`src/rtl/vc_grant_dispatcher.sv`:
```
// vc_grant_dispatcher
// Consumer side of the QoS VC arbiter. Four per-VC FIFOs are filled by the
// transaction layer; the arbiter's one-hot grant dequeues one entry per cycle
// into a registered valid/ready output stage toward the link layer. Per-VC
// non-empty (req) and full flags are returned combinationally from the counts.

module vc_grant_dispatcher #(
    parameter int DATA_W = 8,
    parameter int DEPTH  = 4,
    parameter int ADDR_W = 2
) (
    input  logic              clk,
    input  logic              reset_L,
    input  logic              wr_en,
    input  logic [1:0]        wr_vc,
    input  logic [DATA_W-1:0] wr_data,
    input  logic [3:0]        grant,
    input  logic              out_ready,
    output logic              out_valid,
    output logic [DATA_W-1:0] out_data,
    output logic [1:0]        out_vc,
    output logic [3:0]        req,
    output logic [3:0]        full,
    output logic              wr_drop,
    output logic              grant_err
);

    localparam int              NUM_VC   = 4;
    localparam logic [ADDR_W:0] FULL_CNT = (ADDR_W + 1)'(DEPTH);

    // FIFO storage and per-VC bookkeeping
    logic [DATA_W-1:0] r_mem    [NUM_VC][DEPTH];
    logic [ADDR_W-1:0] r_wr_ptr [NUM_VC];
    logic [ADDR_W-1:0] r_rd_ptr [NUM_VC];
    logic [ADDR_W:0]   r_count  [NUM_VC];

    // Registered output stage and status pulses
    logic              r_out_valid;
    logic [DATA_W-1:0] r_out_data;
    logic [1:0]        r_out_vc;
    logic              r_wr_drop;
    logic              r_grant_err;

    // Decoded control
    logic       w_grant_onehot;
    logic [1:0] w_grant_vc;
    logic       w_grant_nonempty;
    logic       w_can_load;
    logic       w_pop;
    logic       w_grant_err;
    logic       w_wr_full;
    logic       w_push;
    logic       w_drop;

    // Decode the grant into a VC index and legality flag.
    // NOTE: every signal written in always_comb gets a default first so that
    // no path leaves it unassigned, which would infer a latch.
    always_comb begin
        w_grant_onehot = 1'b0;
        w_grant_vc     = 2'd0;
        case (grant)
            4'b0001: begin w_grant_onehot = 1'b1; w_grant_vc = 2'd0; end
            4'b0010: begin w_grant_onehot = 1'b1; w_grant_vc = 2'd1; end
            4'b0100: begin w_grant_onehot = 1'b1; w_grant_vc = 2'd2; end
            4'b1000: begin w_grant_onehot = 1'b1; w_grant_vc = 2'd3; end
            default: ;
        endcase
    end

    // Pop/push qualification. A full VC still accepts a push when the same
    // cycle pops it, since the pop frees the slot being written.
    always_comb begin
        w_grant_nonempty = (r_count[w_grant_vc] != '0);
        w_can_load       = !r_out_valid || out_ready;
        w_pop            = w_grant_onehot && w_grant_nonempty && w_can_load;
        w_grant_err      = ((grant != 4'b0000) && !w_grant_onehot)
                         || (w_grant_onehot && !w_grant_nonempty);
        w_wr_full        = (r_count[wr_vc] == FULL_CNT);
        w_push           = wr_en && (!w_wr_full || (w_pop && (w_grant_vc == wr_vc)));
        w_drop           = wr_en && !w_push;
    end

    // Payload write port.
    // NOTE: storage has no reset; contents are only observable through a
    // pointer/count pair, and those are reset, so stale data is never read.
    always_ff @(posedge clk) begin
        if (w_push) begin
            r_mem[wr_vc][r_wr_ptr[wr_vc]] <= wr_data;
        end
    end

    // Per-VC pointer and occupancy update.
    // NOTE: sequential state uses non-blocking assignment so every register
    // samples pre-edge values, matching the hardware it describes.
    always_ff @(posedge clk or negedge reset_L) begin
        if (!reset_L) begin
            for (int v = 0; v < NUM_VC; v++) begin
                r_wr_ptr[v] <= '0;
                r_rd_ptr[v] <= '0;
                r_count[v]  <= '0;
            end
        end else begin
            for (int v = 0; v < NUM_VC; v++) begin
                logic push_v;
                logic pop_v;
                push_v = w_push && (wr_vc == 2'(v));
                pop_v  = w_pop && (w_grant_vc == 2'(v));
                if (push_v) begin
                    r_wr_ptr[v] <= r_wr_ptr[v] + 1'b1;
                end
                if (pop_v) begin
                    r_rd_ptr[v] <= r_rd_ptr[v] + 1'b1;
                end
                case ({push_v, pop_v})
                    2'b10:   r_count[v] <= r_count[v] + 1'b1;
                    2'b01:   r_count[v] <= r_count[v] - 1'b1;
                    default: ;
                endcase
            end
        end
    end

    // Output stage: load on pop, retire on accept, hold under backpressure.
    always_ff @(posedge clk or negedge reset_L) begin
        if (!reset_L) begin
            r_out_valid <= 1'b0;
            r_out_data  <= '0;
            r_out_vc    <= 2'd0;
        end else if (w_pop) begin
            r_out_valid <= 1'b1;
            r_out_data  <= r_mem[w_grant_vc][r_rd_ptr[w_grant_vc]];
            r_out_vc    <= w_grant_vc;
        end else if (out_ready) begin
            r_out_valid <= 1'b0;
        end
    end

    // One-cycle status pulses reporting the previous cycle's push and grant.
    always_ff @(posedge clk or negedge reset_L) begin
        if (!reset_L) begin
            r_wr_drop   <= 1'b0;
            r_grant_err <= 1'b0;
        end else begin
            r_wr_drop   <= w_drop;
            r_grant_err <= w_grant_err;
        end
    end

    // Arbiter-facing flags follow the current counts directly.
    always_comb begin
        req  = 4'b0000;
        full = 4'b0000;
        for (int v = 0; v < NUM_VC; v++) begin
            req[v]  = (r_count[v] != '0);
            full[v] = (r_count[v] == FULL_CNT);
        end
    end

    assign out_valid = r_out_valid;
    assign out_data  = r_out_data;
    assign out_vc    = r_out_vc;
    assign wr_drop   = r_wr_drop;
    assign grant_err = r_grant_err;

endmodule

```
`config.mk`:
```
export PLATFORM = asap7
export DESIGN_NAME = vc_grant_dispatcher
export DESIGN_NICKNAME = d
export VERILOG_FILES = /design/src/rtl/vc_grant_dispatcher.sv
export SDC_FILE = /design/constraint.sdc
export NUM_CORES = 1
export LEC_CHECK = 0
export BUFFER_PORTS_ARGS = -buffer_cell BUFx2_ASAP7_75t_R
export CORE_MARGIN = 1
export CORE_UTILIZATION = 32
export CORNER = TC
export DETAILED_ROUTE_END_ITERATION = 8
export HOLD_SLACK_MARGIN = 6.0
export PLACE_DENSITY = 0.53
export SKIP_LAST_GASP = 1
export SLEW_MARGIN = 15
export SYNTH_ARGS = -nofsm -noshare
export SYNTH_HDL_FRONTEND = slang
export SYNTH_SLANG_ARGS = --single-unit
```
`constraint.sdc`:
```
# times in ps, capacitances in fF
create_clock -name clk -period 450 [get_ports clk]
set_input_delay 112.5 -clock clk [delete_from_list [all_inputs] [get_ports clk]]
set_output_delay 112.5 -clock clk [all_outputs]
set_load 1 [all_outputs]
```
`asap7_excerpts/config.mk`:
```
# Some lines of asap7/config.mk
# The design's config.mk overrides what is set with ?=.
export DONT_USE_CELLS          = *x1p*_ASAP7* *xp*_ASAP7*
export DONT_USE_CELLS          += SDF* ICG*
export IO_PLACER_H             ?= M4
export IO_PLACER_V             ?= M5
export PLACE_DENSITY ?= 0.60
export MIN_ROUTING_LAYER       ?= M2
export MIN_CLK_ROUTING_LAYER   ?= M4
export MAX_ROUTING_LAYER       ?= M7
```
`asap7_excerpts/tech.lef`:
```
# Some lines of asap7/lef/asap7_tech_1x_201209.lef
LAYER M1
  TYPE ROUTING ;
  DIRECTION VERTICAL ;
  PITCH 0.036 ;
  WIDTH 0.018 ;
END M1
LAYER M2
  TYPE ROUTING ;
  DIRECTION HORIZONTAL ;
  WIDTH 0.018 ;
  PITCH 0.045 0.036 ;
END M2
LAYER M3
  TYPE ROUTING ;
  DIRECTION VERTICAL ;
  PITCH 0.036 ;
  WIDTH 0.018 ;
END M3
LAYER M4
  TYPE ROUTING ;
  DIRECTION HORIZONTAL ;
  PITCH 0.048 ;
  WIDTH 0.024 ;
END M4
LAYER M5
  TYPE ROUTING ;
  DIRECTION VERTICAL ;
  PITCH 0.048 ;
  WIDTH 0.024 ;
END M5
LAYER M6
  TYPE ROUTING ;
  DIRECTION HORIZONTAL ;
  PITCH 0.064 ;
  WIDTH 0.032 ;
END M6
LAYER M7
  TYPE ROUTING ;
  DIRECTION VERTICAL ;
  PITCH 0.064 ;
  WIDTH 0.032 ;
  TYPE ROUTING ;
  DIRECTION VERTICAL ;
END M7
# Some lines of asap7/lef/asap7sc7p5t_28_R_1x_220121a.lef
SITE asap7sc7p5t
  CLASS CORE ;
  SIZE 0.054 BY 0.270 ;
END asap7sc7p5t
```
`asap7_excerpts/setRC.tcl`:
```
# Some lines of asap7/setRC.tcl
# kohm/um and fF/um, for estimates until the routed wires are extracted.
set_layer_rc -layer M2 -resistance 4.62311E-02 -capacitance 1.84542E-01
set_layer_rc -layer M3 -resistance 3.63251E-02 -capacitance 1.53955E-01
set_layer_rc -layer M4 -resistance 2.03083E-02 -capacitance 1.89434E-01
set_layer_rc -layer M5 -resistance 1.93005E-02 -capacitance 1.71593E-01
set_layer_rc -layer M6 -resistance 1.18619E-02 -capacitance 1.76146E-01
set_layer_rc -layer M7 -resistance 1.25311E-02 -capacitance 1.47030E-01
set_wire_rc -signal -resistance 3.23151E-02 -capacitance 1.73323E-01
set_wire_rc -clock -resistance 5.13971E-02 -capacitance 1.44549E-01
```
`asap7_excerpts/cells.lib`:
```
/* Parts of the Liberty data used for synthesis and timing (excerpt, values as in the source). It
   holds, for a selection of cell families, the type with the most instances after synthesis (run
   1). It also covers part of the worst setup path after synthesis (run 1). Some of that path's arcs
   have their delay table, in full. Of an arc's conditions, only those that set its delay on the
   path are kept. The other tables are samples, cut to their first index points. All files have the
   units and conditions of the first. Everything else is left out. */
/* asap7/lib/NLDM/asap7sc7p5t_AO_RVT_TT_nldm_211120.lib.gz */
library (asap7sc7p5t_AO_RVT_TT_nldm_211120) {
  delay_model : table_lookup;
  capacitive_load_unit (1,ff);
  leakage_power_unit : "1pW";
  time_unit : "1ps";
  voltage_unit : "1V";
  nom_temperature : 25;
  nom_voltage : 0.7;
  operating_conditions (PVT_0P7V_25C) {
    process : 1;
    temperature : 25;
    voltage : 0.7;
  }
  cell (AO21x1_ASAP7_75t_R) {
    area : 0.08748;
    leakage_power () {
      value : 121.333;
    }
    pin (Y) {
      direction : output;
      function : "(A1 * A2) + (B)";
    }
    pin (A1) {
      direction : input;
      capacitance : 0.556025;
      rise_capacitance : 0.556025;
      fall_capacitance : 0.547479;
    }
    pin (A2) {
      direction : input;
      capacitance : 0.57002;
      rise_capacitance : 0.57002;
      fall_capacitance : 0.56961;
    }
    pin (B) {
      direction : input;
      capacitance : 0.570737;
      rise_capacitance : 0.56451;
      fall_capacitance : 0.570737;
    }
  }
}
/* asap7/lib/NLDM/asap7sc7p5t_OA_RVT_TT_nldm_211120.lib.gz */
library (asap7sc7p5t_OA_RVT_TT_nldm_211120) {
  lu_table_template (delay_template_7x7_x1) {
    variable_1 : input_net_transition;
    variable_2 : total_output_net_capacitance;
  }
  cell (OA21x2_ASAP7_75t_R) {
    area : 0.10206;
    leakage_power () {
      value : 177.822;
    }
    pin (Y) {
      direction : output;
      function : "(A1 * B) + (A2 * B)";
    }
    pin (A1) {
      direction : input;
      capacitance : 0.554684;
      rise_capacitance : 0.547145;
      fall_capacitance : 0.554684;
    }
    pin (A2) {
      direction : input;
      capacitance : 0.584891;
      rise_capacitance : 0.583924;
      fall_capacitance : 0.584891;
    }
    pin (B) {
      direction : input;
      capacitance : 0.572654;
      rise_capacitance : 0.572654;
      fall_capacitance : 0.565111;
    }
  }
  cell (OAI21x1_ASAP7_75t_R) {
    area : 0.11664;
    pin (Y) {
      direction : output;
      function : "(!A1 * !A2) + (!B)";
      timing () {
        related_pin : "B";
        timing_sense : negative_unate;
        timing_type : combinational;
        when : "(!A1 * A2)";
        cell_rise (delay_template_7x7_x1) {
          index_1 ("5, 10, 20, 40, 80, 160, 320");
          index_2 ("0.72, 1.44, 2.88, 5.76, 11.52, 23.04, 46.08");
          values ( \
            "5.88369, 7.38164, 10.3578, 16.1743, 27.6714, 50.6539, 96.2304", \
            "7.60253, 9.22537, 12.1412, 17.976, 29.5605, 52.441, 97.9558", \
            "10.0604, 12.2765, 15.8883, 21.7398, 33.3176, 56.1454, 101.611", \
            "13.3827, 16.5399, 21.5145, 29.0774, 40.9278, 63.4128, 109.339", \
            "17.9001, 22.2885, 29.1687, 39.7426, 55.1024, 79.0053, 123.973", \
            "23.9921, 30.0369, 39.4875, 54.3169, 75.889, 107.361, 154.853", \
            "32.6278, 40.5544, 53.4187, 73.6242, 103.975, 147.918, 211.22" \
          );
        }
      }
    }
    pin (A1) {
      direction : input;
      capacitance : 1.1124;
      rise_capacitance : 1.1124;
      fall_capacitance : 1.09705;
    }
    pin (A2) {
      direction : input;
      capacitance : 0.952497;
      rise_capacitance : 0.952497;
      fall_capacitance : 0.952422;
    }
    pin (B) {
      direction : input;
      capacitance : 1.25069;
      rise_capacitance : 1.24855;
      fall_capacitance : 1.25069;
    }
  }
}
/* asap7/lib/NLDM/asap7sc7p5t_SEQ_RVT_TT_nldm_220123.lib */
library (asap7sc7p5t_SEQ_RVT_TT_nldm_220123) {
  power_lut_template (passive_power_template_7x1) {
    variable_1 : input_transition_time;
  }
  cell (DFFHQNx1_ASAP7_75t_R) {
    area : 0.2916;
    leakage_power () {
      value : 229.737;
    }
    pin (QN) {
      direction : output;
      function : "IQN";
    }
    pin (CLK) {
      direction : input;
      capacitance : 0.474736;
      rise_capacitance : 0.474467;
      fall_capacitance : 0.474736;
      internal_power () {
        when : "(!D * !QN)";
        fall_power (passive_power_template_7x1) {
          index_1 ("5, 10");
          values ( \
            "0.573837, 0.570405" \
          );
        }
      }
    }
    pin (D) {
      direction : input;
      capacitance : 0.558822;
      rise_capacitance : 0.558822;
      fall_capacitance : 0.555706;
    }
    ff (IQN,IQNN) {
      clocked_on : "CLK";
      next_state : "!D";
    }
  }
}
/* asap7/lib/NLDM/asap7sc7p5t_SIMPLE_RVT_TT_nldm_211120.lib.gz */
library (asap7sc7p5t_SIMPLE_RVT_TT_nldm_211120) {
  lu_table_template (delay_template_7x7_x1) {
    variable_1 : input_net_transition;
    variable_2 : total_output_net_capacitance;
  }
  power_lut_template (power_template_7x7_x1) {
    variable_1 : input_transition_time;
    variable_2 : total_output_net_capacitance;
  }
  cell (NAND2x1_ASAP7_75t_R) {
    area : 0.08748;
    leakage_power () {
      value : 91.2355;
    }
    pin (Y) {
      direction : output;
      function : "(!A) + (!B)";
      internal_power () {
        related_pin : "B";
        rise_power (power_template_7x7_x1) {
          index_1 ("5, 10");
          index_2 ("0.72, 1.44, 2.88");
          values ( \
            "0.193895, 0.201608, 0.207855", \
            "0.186267, 0.19231, 0.1993" \
          );
        }
      }
    }
    pin (A) {
      direction : input;
      capacitance : 0.990183;
      rise_capacitance : 0.990183;
      fall_capacitance : 0.953971;
    }
    pin (B) {
      direction : input;
      capacitance : 0.990331;
      rise_capacitance : 0.988843;
      fall_capacitance : 0.990331;
    }
  }
  cell (NOR2x1_ASAP7_75t_R) {
    area : 0.08748;
    pin (Y) {
      direction : output;
      function : "(!A * !B)";
      timing () {
        related_pin : "A";
        timing_sense : negative_unate;
        timing_type : combinational;
        cell_fall (delay_template_7x7_x1) {
          index_1 ("5, 10, 20, 40, 80, 160, 320");
          index_2 ("0.72, 1.44, 2.88, 5.76, 11.52, 23.04, 46.08");
          values ( \
            "8.83461, 11.2902, 16.0554, 25.5098, 44.2262, 81.657, 156.35", \
            "10.4794, 12.9493, 17.715, 27.2421, 45.9406, 83.2895, 157.99", \
            "13.661, 16.4268, 21.2972, 30.6636, 49.3392, 86.7716, 161.498", \
            "18.1092, 21.9899, 28.065, 37.7846, 56.781, 93.8669, 168.34", \
            "24.4864, 29.4085, 37.7984, 50.833, 71.2877, 108.57, 182.611", \
            "33.0952, 39.8485, 51.2644, 69.1063, 96.1583, 137.733, 211.773", \
            "45.3213, 54.3711, 69.6452, 93.8672, 130.264, 186.34, 269.013" \
          );
        }
      }
    }
    pin (A) {
      direction : input;
      capacitance : 1.00136;
      rise_capacitance : 0.963743;
      fall_capacitance : 1.00136;
    }
    pin (B) {
      direction : input;
      capacitance : 1.01718;
      rise_capacitance : 1.01718;
      fall_capacitance : 1.01471;
    }
  }
  cell (OR3x1_ASAP7_75t_R) {
    area : 0.08748;
    pin (Y) {
      direction : output;
      function : "(A) + (B) + (C)";
      timing () {
        related_pin : "A";
        timing_sense : positive_unate;
        timing_type : combinational;
        cell_fall (delay_template_7x7_x1) {
          index_1 ("5, 10, 20, 40, 80, 160, 320");
          index_2 ("0.72, 1.44, 2.88, 5.76, 11.52, 23.04, 46.08");
          values ( \
            "25.7458, 29.3404, 35.2803, 45.5561, 64.7056, 102.143, 176.808", \
            "26.7856, 30.3813, 36.3023, 46.604, 65.7187, 103.179, 177.828", \
            "29.6559, 33.2429, 39.1567, 49.4658, 68.614, 106.062, 180.722", \
            "35.1281, 38.7962, 44.7739, 55.0552, 74.2353, 111.694, 186.353", \
            "43.2963, 47.0516, 53.1983, 63.8639, 83.2008, 120.714, 195.362", \
            "55.0486, 59.0514, 65.3853, 75.8466, 95.5756, 133.269, 208.129", \
            "72.1277, 76.5694, 83.3569, 94.335, 113.851, 151.605, 226.904" \
          );
        }
      }
    }
    pin (A) {
      direction : input;
      capacitance : 0.591509;
      rise_capacitance : 0.591509;
      fall_capacitance : 0.589412;
    }
    pin (B) {
      direction : input;
      capacitance : 0.553062;
      rise_capacitance : 0.541743;
      fall_capacitance : 0.553062;
    }
    pin (C) {
      direction : input;
      capacitance : 0.553348;
      rise_capacitance : 0.540973;
      fall_capacitance : 0.553348;
    }
  }
}
```
# After elaboration in Yosys (flattened, before gate mapping)

Memories as Yosys holds them, arrays and structs flattened.
Cells that the tools add are included.

Word-level logic and storage cells: 132
Bits in registers: 41
Output and inout port bits: 21
Input port bits: 18
Memory bits (writable): 128
ROM bits: 0
Bits in latches: 0
Memories kept: 1

Memory list:

| name  | words | width | read ports | clocked after Yosys merged registers in | wr ports | line | text |
|---|---|---|---|---|---|---|---|
| r_mem | 4     | 32    | 1          | 0                                       | 1        | 32   | `logic [DATA_W-1:0] r_mem [NUM_VC][DEPTH];` |

Bitwise operators: 4
Multipliers: 0
Div/mod/pow operators: 0
Add/sub/neg operators: 16
Muxes and demuxes: 27
Reduce and logical (&&, ||, !) cells: 38
Shift operators: 0
Magnitude comparators: 5
Equal/unequal tests: 24

Operators with widths:

| operator                                                            | count |
|---|---|
| 32-bit two-way mux                                                  | 1 |
| 8-bit two-way mux                                                   | 3 |
| 3-bit case mux with 2 select lines                                  | 4 |
| 2-bit by 1-bit adder with 2-bit output (second input constant)      | 8 |
| 8-bit binary-select mux with 2-bit select                           | 1 |
| 8-bit demux with 2-bit select                                       | 1 |
| 2-bit == test (second input constant)                               | 8 |
| 1-bit logical AND                                                   | 16 |
| 3-bit == test (second input constant)                               | 5 |
| 3-bit nonzero test                                                  | 5 |
| 3-bit by 1-bit adder with 3-bit output (second input constant)      | 4 |
| 3-bit binary-select mux with 2-bit select                           | 2 |
| 2-bit by 1-bit == test with 1-bit output (second input constant)    | 6 |
| 3-bit greater-or-equal comparator (second input constant)           | 4 |
| 3-bit two-way mux                                                   | 4 |
| 2-bit NOT with 3-bit output                                         | 4 |
| 3-bit by 1-bit subtractor with 3-bit output (second input constant) | 4 |
| 2-bit nonzero test                                                  | 5 |
| 2-bit binary-select mux with 2-bit select                           | 2 |
| 2-bit two-way mux                                                   | 4 |
| 2-bit case mux with 3 select lines                                  | 1 |
| 1-bit logical NOT                                                   | 5 |
| 4-bit by 1-bit == test with 1-bit output (second input constant)    | 1 |
| 4-bit by 2-bit == test with 1-bit output (second input constant)    | 1 |
| other kinds (9)                                                     | 15 |

# Depth between registers and ports, before layout

Gate-level depths: netlist (run 1).

Depth in word-level cells: 15
Mapped depth: 13
Mapped depth without buffers: 8

# Least setup slack after synthesis (run 1)

Ideal clock, no wire load.

Path type: input to register
Start point: input grant[0]
End point: memory r_mem[0][14] (netlist name)
Library setup time: 21.3 ps
Required time: 428.7 ps
Cell stages on the path: 11
Path buffers: 3
Slack: 1.9 ps
Arrival: 426.7 ps
Cells stage by stage: BUFx3 NOR2x1 NAND2x2 XNOR2x2 OR3x1 OAI21x1 AND4x2 BUFx3 BUFx4f NAND2x1 OAI21x1

Longest elaborated chain between the ends: 14
Elaborated cells on any way between the ends: 20
Classes of those cells: 5 x eq/ne; 7 x mux; 1 x bitwise; 7 x reduce/logical

RTL lines:

| element                                              | line | text |
|---|---|---|
| start: declaration                                   | 17   | `input logic [3:0] grant,` |
| 4-bit == test, or another cell as far along          | 61   | `case (grant)` |
| 2-bit case mux with 3 select lines                   | 61   |  |
| 2-bit NOT with 3-bit output (implied by the code)    | 73   | `w_grant_nonempty = (r_count[w_grant_vc] != '0);` |
| 3-bit binary-select mux with 2-bit select            | 73   |  |
| 3-bit two-way mux (implied by the code) (2 in a row) | 73   |  |
| 3-bit nonzero test                                   | 73   |  |
| 1-bit logical AND (2 in a row)                       | 75   | `w_pop = w_grant_onehot && w_grant_nonempty && w_can_load;` |
| 1-bit logical AND *                                  | 79   | `w_push = wr_en && (!w_wr_full \|\| (w_pop && (w_grant_vc == wr_vc)));` |
| 1-bit logical OR *                                   | 79   |  |
| 1-bit logical AND *                                  | 79   |  |
| 1-bit two-way mux *                                  | 87   | `if (w_push) begin` |
| 32-bit two-way mux (implied by the code) *           | 88   | `r_mem[wr_vc][r_wr_ptr[wr_vc]] <= wr_data;` |
| end: declaration                                     | 32   |  |

Mark *: on every way between the ends. The rest lies on a longest branch, timed or not. The select of a mux whose other input is x is not followed.

# Worst setup path after layout (run 1)

Start point: input grant[2]
End point: register r_count[1] (netlist name)

Longest elaborated chain between the ends: 15
Elaborated cells on any way between the ends: 25
Classes of those cells: 8 x eq/ne; 6 x mux; 1 x bitwise; 10 x reduce/logical

RTL lines:

| element                                                                   | line | text |
|---|---|---|
| 4-bit == test, or another cell as far along                               | 61   |  |
| 2-bit case mux with 3 select lines                                        | 61   |  |
| 2-bit NOT with 3-bit output (implied by the code)                         | 73   |  |
| 3-bit binary-select mux with 2-bit select                                 | 73   |  |
| 3-bit two-way mux (implied by the code) (2 in a row)                      | 73   |  |
| 3-bit nonzero test                                                        | 73   |  |
| 1-bit logical AND (2 in a row)                                            | 75   |  |
| 1-bit logical AND                                                         | 79   |  |
| 1-bit logical OR                                                          | 79   |  |
| 1-bit logical AND                                                         | 79   |  |
| 1-bit logical AND                                                         | 106  | `push_v = w_push && (wr_vc == 2'(v));` |
| 2-bit by 1-bit == test with 1-bit output or 2-bit == test (tied branches) | 114  | `case ({push_v, pop_v})` |
| 3-bit case mux with 2 select lines or 2-bit nonzero test (tied branches)  | --   |  |
| end signal: indexed assignment                                            | 115  | `2'b10: r_count[v] <= r_count[v] + 1'b1;` |
| end signal: indexed assignment                                            | 116  | `2'b01: r_count[v] <= r_count[v] - 1'b1;` |
| end: declaration                                                          | 35   | `logic [ADDR_W:0] r_count [NUM_VC];` |

Several ways; a longest one is shown, not always the timed one. The select of a mux whose other input is x is not followed.
A chain may end at the register's enable or synchronous reset.

# The excerpt's cells in the synthesized netlist (run 1)

Cells by type:

| library cell     | count | area of all instances (um^2) |
|---|---|---|
| NAND2x1          | 142   | 12.422 |
| DFFHQNx1         | 128   | 37.325 |
| OA21x2           | 88    | 8.981 |
| AO21x1           | 84    | 7.348 |
| NOR2x1           | 55    | 4.811 |
| OAI21x1          | 28    | 3.266 |
| OR3x1            | 14    | 1.225 |
| other types (31) | 397   | 52.780 |
| total            | 936   | 128.158 |

# Slew, load and delay along the worst setup path after synthesis (run 1)

Ideal clock, no wire load.

Path type: input to register
Arrival at the input port: 112.5 ps

Arcs:

| library cell | timing arc | edge in and out | input slew (ps) | load (fF) | arc delay (ps) |
|---|---|---|---|---|---|
| BUFx3        | A to Y     | rise to rise    | 0.0             | 5.82      | 20.3 |
| NOR2x1       | A to Y     | rise to fall    | 21.2            | 5.61      | 30.6 |
| NAND2x2      | A to Y     | fall to rise    | 43.7            | 5.20      | 31.8 |
| XNOR2x2      | B to Y     | rise to fall    | 36.3            | 1.77      | 42.3 |
| OR3x1        | A to Y     | fall to fall    | 13.1            | 1.54      | 31.7 |
| OAI21x1      | A2 to Y    | fall to rise    | 17.6            | 6.33      | 35.6 |
| AND4x2       | B to Y     | rise to rise    | 61.9            | 0.63      | 43.8 |
| BUFx3        | A to Y     | rise to rise    | 13.8            | 6.94      | 26.6 |
| BUFx4f       | A to Y     | rise to rise    | 24.4            | 9.60      | 29.9 |
| NAND2x1      | B to Y     | rise to fall    | 25.2            | 1.25      | 13.3 |
| OAI21x1      | B to Y     | fall to rise    | 15.3            | 0.56      | 8.5 |

Arrival: 426.7 ps
Required time: 428.7 ps
Slack: 1.9 ps

==> impl_metrics.py, run 1 <==
metrics = {
    "final_layout": {
        "final_cell_area_um2": 142.2,
        "n_antenna_cell": 0,
        "areaGrowthSynthToFinish_pct": 10.99,
        "drive_above_1_share_pct": 32.61,
        "nets": 1023,
    },
    "floorplan": {
        "core_um2": 393.8,
        "die_h_um": 22.01,
        "pin_count": 39,
        "core.rowCount": 73,
        "die-area_um2": 484.5,
        "start_util_pct": 32.54,
        "die-width_um": 22.01,
    },
    "route": {
        "finalWirelength_mm": 2.727,
        "viasPerCell": 7.180,
        "drc": 0,
        "postRouteAntennaNets": 0,
        "firstDrtPassIters": 4,
        "dr_wl_m4_um": 138,
        "route.m3.wl_mm": 1.338,
        "vias": 8358,
        "wl_per_cell_um": 2.343,
        "initialDrtViolationCount": 168,
        "wl_m2_mm": 1.222,
    },
    "setup_path": {
        "crit_path_end_kind": "flip-flop",
        "slowest_delay_ps": 52,
        "crit_arrival_ps": 428,
        "cp_cell_sequence": "BUFx2 -> XNOR2x1 -> OR3x1 -> XNOR2x1 -> OR3x1 -> OA21x2 -> OR5x1 -> OA21x2 -> XOR2x2",
        "r2r_cells": 8,
        "reg2reg_slack_ps": 89,
        "cp.depth": 9,
        "startpoint": "grant[2]",
        "r2r_end": "r_count[1]",
        "critPathTopFamily": "simple AND/OR/NAND/NOR gates",
        "crit-reg2reg-launch": "r_count[6]",
        "worstPathMaxFanout": 13,
        "cp_num_buf_inv": 1,
        "required_ps": 513,
        "worst-setup-path-type": "input pin to flip-flop",
        "slowest_stage": "OR5x1",
        "crit_path_end": "r_count[1]",
        "start_kind": "input pin",
    },
    "timing": {
        "skew_ps": 6.291,
        "slew_headroom_pct": 31.04,
        "min_period_over_period_pct": 81.29,
        "max_freq_ghz": 2.734,
        "rsz0062_at_grt": "no",
        "worst_slew_pin_slew_ps": 220.7,
        "hold_violations": 0,
        "setup_viol": 0,
        "slew_viol_final": 0,
        "period_needed_ps": 365.8,
        "setup_tns_ps": 0,
        "whs_ps": 37.98,
    },
    "clock_network": {
        "htreeDepth": 4,
        "clock_path_buffers": 2,
        "cts_resized": 0,
        "clkSinkCount": 169,
        "cts_tree": "built",
        "clk_pin_slew_worst_paths_ps": 18,
        "cts-buffers-inserted": 17,
        "clkLatencyLatePin_ps": 88,
        "cts-hold-fix-buffers": 0,
        "root_buffer": "BUFx4",
        "postCtsSetupRepairBufs": 0,
    },
    "global_route": {
        "track_usage_pct": 6.840,
        "grt_pass1_vias": 7393,
        "grt_first_pass_wirelength_mm": 4.109,
        "grt-ovfl-total": 0,
        "grt_max_degree": 54,
    },
    "synthesis": {
        "syn_area_um2": 128.2,
        "async_reset_ff_share_pct": 24.26,
        "postSynthCellCount": 936,
        "synth_flop_cell": "DFFHQNx1",
        "ys_ff_latch": 169,
        "yosys-top-cells-area": "DFFHQNx1, DFFASRHQNx1, NAND2x1",
        "syn_avg_cell_area_um2": 0.1369,
        "synth_warnings": 3,
        "ys_seq_area_share_pct": 41.25,
        "yosysTopAreaCell": "DFFHQNx1",
        "synth_cell_type_count": 38,
        "synth_most_common_cell": "NAND2x1",
        "synth_common_cells": "NAND2x1, DFFHQNx1, OA21x2",
        "yosys.area.top_type_share_pct": 29.12,
    },
    "hold_path": {
        "worstHoldPathType": "input pin to flip-flop",
        "hold-path-cell-count": 2,
    },
    "placed_design": {
        "place.gp.congestion": 0.5359,
        "place_area_um2": 135.0,
        "io_buffers": 38,
        "place_hpwl_mm": 1.801,
    },
    "power_and_ir_drop": {
        "vdd_ir_drop_max_v": 0.003801,
        "p_leak_nw": 114.4,
        "powerDensity_mw_per_mm2": 15630,
        "total_power_w": 0.002223,
    },
    "outcome": {
        "status": "finished, final reports clean",
    },
    "job": {
        "max-cap-violations": 0,
    },
}
[layer usage]
layer	track usage, %	up-vias	share of wire (%)
M1	-	3264	-
M5	1.159	0	1.0
M6	0	0	0
M4	1.670	28	5.1
M3	13.78	264	49
M7	0	-	0
M2	16.61	4802	45
[logic make-up (layout without fill, tap and decap cells)]
kind of cell              Yosys count  count (layout)  synth area share [%]
and+or+nand+nor                   299             299                 21.11
DFF                               169             169                 41.25
other                               1              41               0.03413
AOI/OAI and AO/OA                 296             296                 25.27
buffers and inverters             139             181                 8.294
xor gates and xnor gates           32              32                 4.039
[cell usage in the layout (no fill, tap or decap), types with 5 or more instances in the layout]
cell         synthesis  layout
TIEHIx1              1      41
XOR2x2               7       7
AO21x1              84      84
NOR2x1              55      55
BUFx6f              25      23
BUFx2               49      38
DFFASRHQNx1         41      41
OAI21x1             28      28
OR2x2                8       8
OA211x2             37      37
INVx1               54      54
XNOR2x2             22      22
AO221x1             18      18
NAND2x1            142     142
AO21x2               6       6
AOI21x1             19      19
OR3x1               14      14
BUFx3                6      33
BUFx10               0      16
OA31x2               8       8
OA21x2              88      88
AND2x2              15      15
DFFHQNx1           128     128
AND4x2               5       5
AND3x1              43      43
[stage by stage]
stage	setup WS (ps)	util [%]	instances
after floorplan	1.937	-	976
after global placement	2.559	34.27	1132
after detailed placement	1.649	34.27	1132
after CTS	84.02	36.12	1164
after global routing	78.11	36.12	1164
final	84.19	36.12	1164
[where the power goes]
group / leakage, nW / switching [W] / internal [W]
Combinational: 69.8 / 0.000312 / 0.000480
Sequential: 36.6 / 0.000175 / 0.000840
Clock: 8.02 / 0.000213 / 0.000202
Total: 114 / 0.000700 / 0.00152
[state kept, by name, summed over array words and instances, names as in the netlist]
signal and count:
r_mem 128, r_wr_ptr 8, r_rd_ptr 8, wr_drop 1, grant_err 1, out_valid 1
out_data 8, r_count 12, out_vc 2
[how the worst min path moves through the flow]
stage / startpoint / endpoint / slack [ps]
floorplan: r_mem[1][16] / r_mem[1][16] / 50
global placement: r_mem[1][16] / r_mem[1][16] / 51
detailed placement: r_mem[1][17] / r_mem[1][17] / 51
CTS: out_ready / out_valid / 35
global route: out_ready / out_valid / 34
finish: out_ready / out_valid / 38
[area by class of cell]
class,count,area [um^2]
Fill cell,1819,251.6
Clock buffer,18,3.805
Inverter,55,2.420
Sequential cell,169,52.87
Tap cell,146,4.257
Clock inverter,14,3.470
Tie cell,41,1.793
Multi-Input combinational cell,627,64.62
Timing Repair Buffer,94,9.010
Note: power is estimated with default switching activity, not from simulation.
==> run 2, diff against run 1 <==
- clock period: 450 -> 300 ps (I/O delays scaled with it)
==> impl_metrics.py, run 2 (synthesis results as in run 1) <==
metrics = {
    "outcome": {
        "status": "finished, violations left",
        "violations": "negative setup slack",
    },
    "final_layout": {
        "areaGrowthSynthToFinish_pct": 19.09,
        "final_util_pct": 38.76,
        "nets": 1094,
        "final_cell_area_um2": 152.6,
        "drive_above_1_share_pct": 42.42,
        "largest_reg_flops": 128,
        "fillers": 1890,
        "n_antenna_cell": 0,
        "final_cell_mix": "DFFHQNx1, NAND2x1, OA21x2",
        "fin_cells": 1235,
        "final_common_cell": "DFFHQNx1",
    },
    "placed_design": {
        "place_inst": 1175,
        "place_hpwl_mm": 1.895,
        "place_area_um2": 141.4,
        "place.gp.congestion": 0.5458,
        "io_buffers": 38,
    },
    "timing": {
        "fin_ws_ps": -44.09,
        "worst_slew_pin_slew_ps": 123.2,
        "rsz0062_at_grt": "yes",
        "period_needed_ps": 344.1,
        "max_freq_ghz": 2.906,
        "hold_violations": 0,
        "whs_ps": 12.91,
        "skew_ps": 6.341,
        "setup_viol": 172,
        "min_period_over_period_pct": 114.7,
        "slew_headroom_pct": 61.50,
        "slew_viol_final": 0,
    },
    "clock_network": {
        "clkSinkCount": 169,
        "cts-buffers-inserted": 17,
        "cts_tree": "built",
        "clk_pin_slew_worst_paths_ps": 18,
        "root_buffer": "BUFx4",
        "clock_path_buffers": 2,
        "htreeDepth": 4,
        "clkLatencyLatePin_ps": 88,
    },
    "power_and_ir_drop": {
        "p_sw_w": 0.001065,
        "pwr-share-seq_pct": 43.8,
        "powerDensity_mw_per_mm2": 22870,
        "vdd_ir_drop_max_v": 0.005691,
        "clkPwrFrac_pct": 17.1,
        "total_power_w": 0.003490,
        "p_leak_nw": 133.9,
        "intPower_w": 0.002425,
        "switching_share_pct": 30.51,
        "comb_power_share_pct": 39.2,
    },
    "global_route": {
        "grt-ovfl-total": 0,
        "track_usage_pct": 7.150,
        "grt_pass1_vias": 7850,
        "grt_max_degree": 51,
        "grt_first_pass_wirelength_mm": 4.292,
    },
    "setup_path": {
        "slowest_stage": "DFFASRHQNx1",
        "crit_path_end_kind": "flip-flop",
        "reg2reg_slack_ps": -44,
        "required_ps": 372,
        "crit-reg2reg-launch": "r_count[1]",
        "start_kind": "flip-flop",
        "worstPathMaxFanout": 5,
        "r2r_end": "r_count[1]",
        "crit_arrival_ps": 416,
        "r2r_cells": 8,
        "slowest_delay_ps": 72,
        "startpoint": "r_count[1]",
        "worst-setup-path-type": "flip-flop to flip-flop",
        "cp_cell_sequence": "AND3x1 -> OA222x2 -> BUFx3 -> AO221x2 -> NOR2x2 -> OR5x1 -> OA21x2 -> XOR2x2",
    },
    "route": {
        "wl_per_cell_um": 2.275,
        "initialDrtViolationCount": 169,
        "drc": 0,
        "firstDrtPassIters": 3,
        "postRouteAntennaNets": 0,
        "viasPerCell": 7.004,
        "finalWirelength_mm": 2.810,
        "vias": 8650,
    },
    "floorplan": {
        "die-width_um": 22.01,
        "start_util_pct": 32.54,
        "die_h_um": 22.01,
        "die-area_um2": 484.5,
        "core.rowCount": 73,
        "core_um2": 393.8,
        "pin_count": 39,
    },
    "job": {
        "max-cap-violations": 0,
    },
    "hold_path": {
        "worstHoldPathType": "input pin to asynchronous set/reset pin",
    },
}
## run 2: cell types whose count changed in the layout (fill, tap and decap cells not counted), sizes merged
cell and delta:
BUF +73, CKINVDC -7, INV +4, OA21 +1
## run 2: final cells by class
cell class	instances	area (um^2)	area share, %
multi-input combinational	628	68.32	44.77
sequential	169	52.87	34.64
timing repair buffer	164	17.12	11.22
clock buffer	21	4.359	2.856
tap	146	4.257	2.789
inverter	55	2.493	1.634
tie	41	1.793	1.175
clock inverter	11	1.414	0.9266
## run 2: critical path, delay by kind of cell (launching register included)
kind / cells / cell delay (ps)
xor gates and xnor gates: 1 / 32
buffers and inverters: 1 / 18
DFF: 1 / 72
and+or+nand+nor: 3 / 105
AOI/OAI and AO/OA: 3 / 100
## run 2: what timing repair did
| item | in CTS | in global routing |
|---|---|---|
| resized for setup | 53 | 23 |
| pin swaps | 21 | 14 |
| gates cloned | 4 | 3 |
| hold endpoints to repair | 19 | 0 |
| setup buffers | 19 | 6 |
| setup endpoints to repair | 168 | 172 |
| hold buffers | 2 | 0 |
## run 2: worst max-delay path by stage
stage / to / slack [ps] / cells past startpoint
6_report: r_count[1] / -44 / 8
5_1_grt: r_count[1] / -51 / 8
4_1_cts: r_count[1] / -46 / 8
3_5_place_dp: r_count[5] / -112 / 9
3_3_place_gp: r_count[5] / -109 / 9
2_1_floorplan: r_mem[3][0] / -105 / 12
## run 2: power groups by stage
stage | combinational [W] | clock, W | sequential [W]
floorplan | 0.00109 | 0 | 0.00153
detailed placement | 0.00128 | 0 | 0.00154
global route | 0.00144 | 0.000626 | 0.00155
finish | 0.00137 | 0.000596 | 0.00153
global placement | 0.00127 | 0 | 0.00154
CTS | 0.00135 | 0.000606 | 0.00152
## run 2: per-layer routing
layer	global-route usage, %	wire (um)	vias up
M7	0	0	-
M6	0	0	0
M2	17.42	1244	4935
M5	1.226	29	0
M4	1.919	159	26
M3	14.21	1378	281
M1	-	-	3408
## run 2: stage by stage
| step | setup WS (ps) | setup TNS [ps] |
|---|---|---|
| floorplan | -104.6 | -12650 |
| global placement | -108.9 | -15394 |
| detailed placement | -111.7 | -15511 |
| CTS | -46.02 | -5667 |
| global route | -51.44 | -7149 |
| finish | -44.09 | -5787 |
==> run 3, diff against run 2 <==
- CORE_ASPECT_RATIO: not set -> 2
==> impl_metrics.py, run 3 (synthesis results as in run 1) <==
metrics = {
    "placed_design": {
        "place_area_um2": 145.8,
        "place.gp.congestion": 0.5379,
        "place_inst": 1265,
        "place_hpwl_mm": 2.185,
        "place_ws_ps": -105.4,
        "io_buffers": 38,
    },
    "job": {
        "max-cap-violations": 0,
    },
    "timing": {
        "slew_headroom_pct": 60.96,
        "hold_violations": 0,
        "period_needed_ps": 340.0,
        "setup_tns_ps": -4915,
        "setup_viol": 166,
        "max_freq_ghz": 2.941,
        "min_period_over_period_pct": 113.3,
        "skew_ps": 7.356,
        "worst_slew_pin_slew_ps": 124.9,
        "slew_viol_final": 0,
        "fin_ws_ps": -40.04,
        "rsz0062_at_grt": "yes",
    },
    "power_and_ir_drop": {
        "vdd_ir_drop_max_v": 0.005459,
        "p_leak_nw": 143.2,
        "powerDensity_mw_per_mm2": 23530,
    },
    "floorplan": {
        "core.rowCount": 104,
        "core_um2": 395.8,
        "pin_count": 39,
        "die-width_um": 16.15,
        "die-area_um2": 489.3,
        "start_util_pct": 32.38,
        "die_h_um": 30.30,
    },
    "route": {
        "finalWirelength_mm": 3.047,
        "viasPerCell": 6.545,
        "initialDrtViolationCount": 102,
        "firstDrtPassIters": 2,
        "vias": 8672,
        "postRouteAntennaNets": 0,
        "wl_per_cell_um": 2.300,
        "drc": 0,
    },
    "final_layout": {
        "final_cell_area_um2": 159.1,
        "final_cell_mix": "DFFHQNx1, BUFx3, NAND2x1",
        "fin_cells": 1325,
        "areaGrowthSynthToFinish_pct": 24.18,
        "n_antenna_cell": 0,
        "regArea_um2": 52.87,
        "multiInputGateArea_um2": 68.58,
        "final_util_pct": 40.21,
        "largest_reg_flops": 128,
        "fillers": 1992,
        "nets": 1122,
        "final_common_cell": "DFFHQNx1",
        "drive_above_1_share_pct": 44.23,
    },
    "clock_network": {
        "clk_pin_slew_worst_paths_ps": 14,
        "htreeDepth": 4,
        "cts_tree": "built",
        "clkSinkCount": 169,
        "clock_path_buffers": 2,
        "root_buffer": "BUFx8",
        "clkLatencyLatePin_ps": 81,
        "cts-buffers-inserted": 17,
    },
    "setup_path": {
        "worst-setup-path-type": "flip-flop to flip-flop",
        "worstPathMaxFanout": 7,
        "slowest_delay_ps": 68,
        "start_kind": "flip-flop",
        "crit_arrival_ps": 405,
        "required_ps": 365,
        "cp_cell_sequence": "NAND2x1 -> OA211x2 -> AO21x1 -> OA211x2 -> OA21x2 -> OR3x1 -> BUFx6f -> NAND2x1 -> OA21x2",
        "crit_path_end_kind": "flip-flop",
        "slowest_stage": "DFFASRHQNx1",
    },
    "global_route": {
        "grt_first_pass_wirelength_mm": 4.516,
        "grt_util_m4_pct": 1.401,
        "grt-ovfl-total": 0,
        "track_usage_pct": 7.532,
        "use_m3_pct": 18.94,
        "busiest_layer": "M3",
        "grt_pass1_vias": 8124,
        "grtUsagem2_pct": 13.48,
        "grt_max_degree": 43,
    },
    "hold_path": {
        "worstHoldPathType": "input pin to asynchronous set/reset pin",
    },
    "outcome": {
        "violations": "negative setup slack",
        "status": "finished, violations left",
    },
}
[run 3: path summary, 6_finish.rpt]
check	from	endpoint	slack, ps	depth (start not counted)
worst max register to register	r_count[5]	r_mem[1][26]	-40	9
worst min-delay path	reset_L	r_wr_ptr[3]	21	2
min in group clk	out_ready	out_valid	24	3
worst min register to register	r_mem[0][22]	r_mem[0][22]	51	1
max in group asynchronous	reset_L	r_rd_ptr[0]	197	3
worst max-delay path	r_count[5]	r_mem[1][26]	-40	9
[run 3: per-stage QoR]
step / total power, W / hold WS (ps)
6_report: 0.003744 / 21.11
4_1_cts: 0.003743 / 15.59
3_5_place_dp: 0.002853 / 51.20
3_3_place_gp: 0.002846 / 50.54
5_1_grt: 0.003862 / 19.60
2_1_floorplan: 0.002622 / 49.36
[run 3: critical path, delay by kind of cell (launching register included)]
kind / cells / cell delay, ps
compound gates: 5 / 154
simple gates: 3 / 70
flops: 1 / 68
buf+inv: 1 / 30
[run 3: report_power, final]
part / internal, W / switching [W] / total, W / leakage, nW
clock network: 0.000508 / 0.000296 / 0.000804 / 11.7
logic: 0.000861 / 0.000542 / 0.00140 / 94.8
registers: 0.00127 / 0.000269 / 0.00154 / 36.6
total: 0.00264 / 0.00111 / 0.00374 / 143
[run 3: layout make-up]
cell class                      count  share of cell area [%]
Clock buffer                       26                   4.480
Clock inverter                      6                  0.3390
Tap cell                          208                   3.811
Timing Repair Buffer              192                   12.36
Multi-Input combinational cell    628                   43.10
Sequential cell                   169                   33.22
Tie cell                           41                   1.127
Inverter                           55                   1.567
[run 3: timing repair]
item | 4_1_cts | 5_1_grt
cloned | 2 | 4
setup endpoints to repair | 172 | 173
gates resized for setup | 49 | 36
pin swaps | 25 | 15
hold endpoints to repair | 6 | 0
hold buffers | 1 | 0
setup buffers | 18 | 10
[run 3: per-layer routing]
layer | vias up | part of all wire [%] | wire length, um
M3 | 220 | 61 | 1869
M7 | - | 0 | 0
M6 | 0 | 0 | 0
M4 | 33 | 3.2 | 98
M2 | 4956 | 34 | 1028
M1 | 3463 | - | -
M5 | 0 | 1.7 | 52
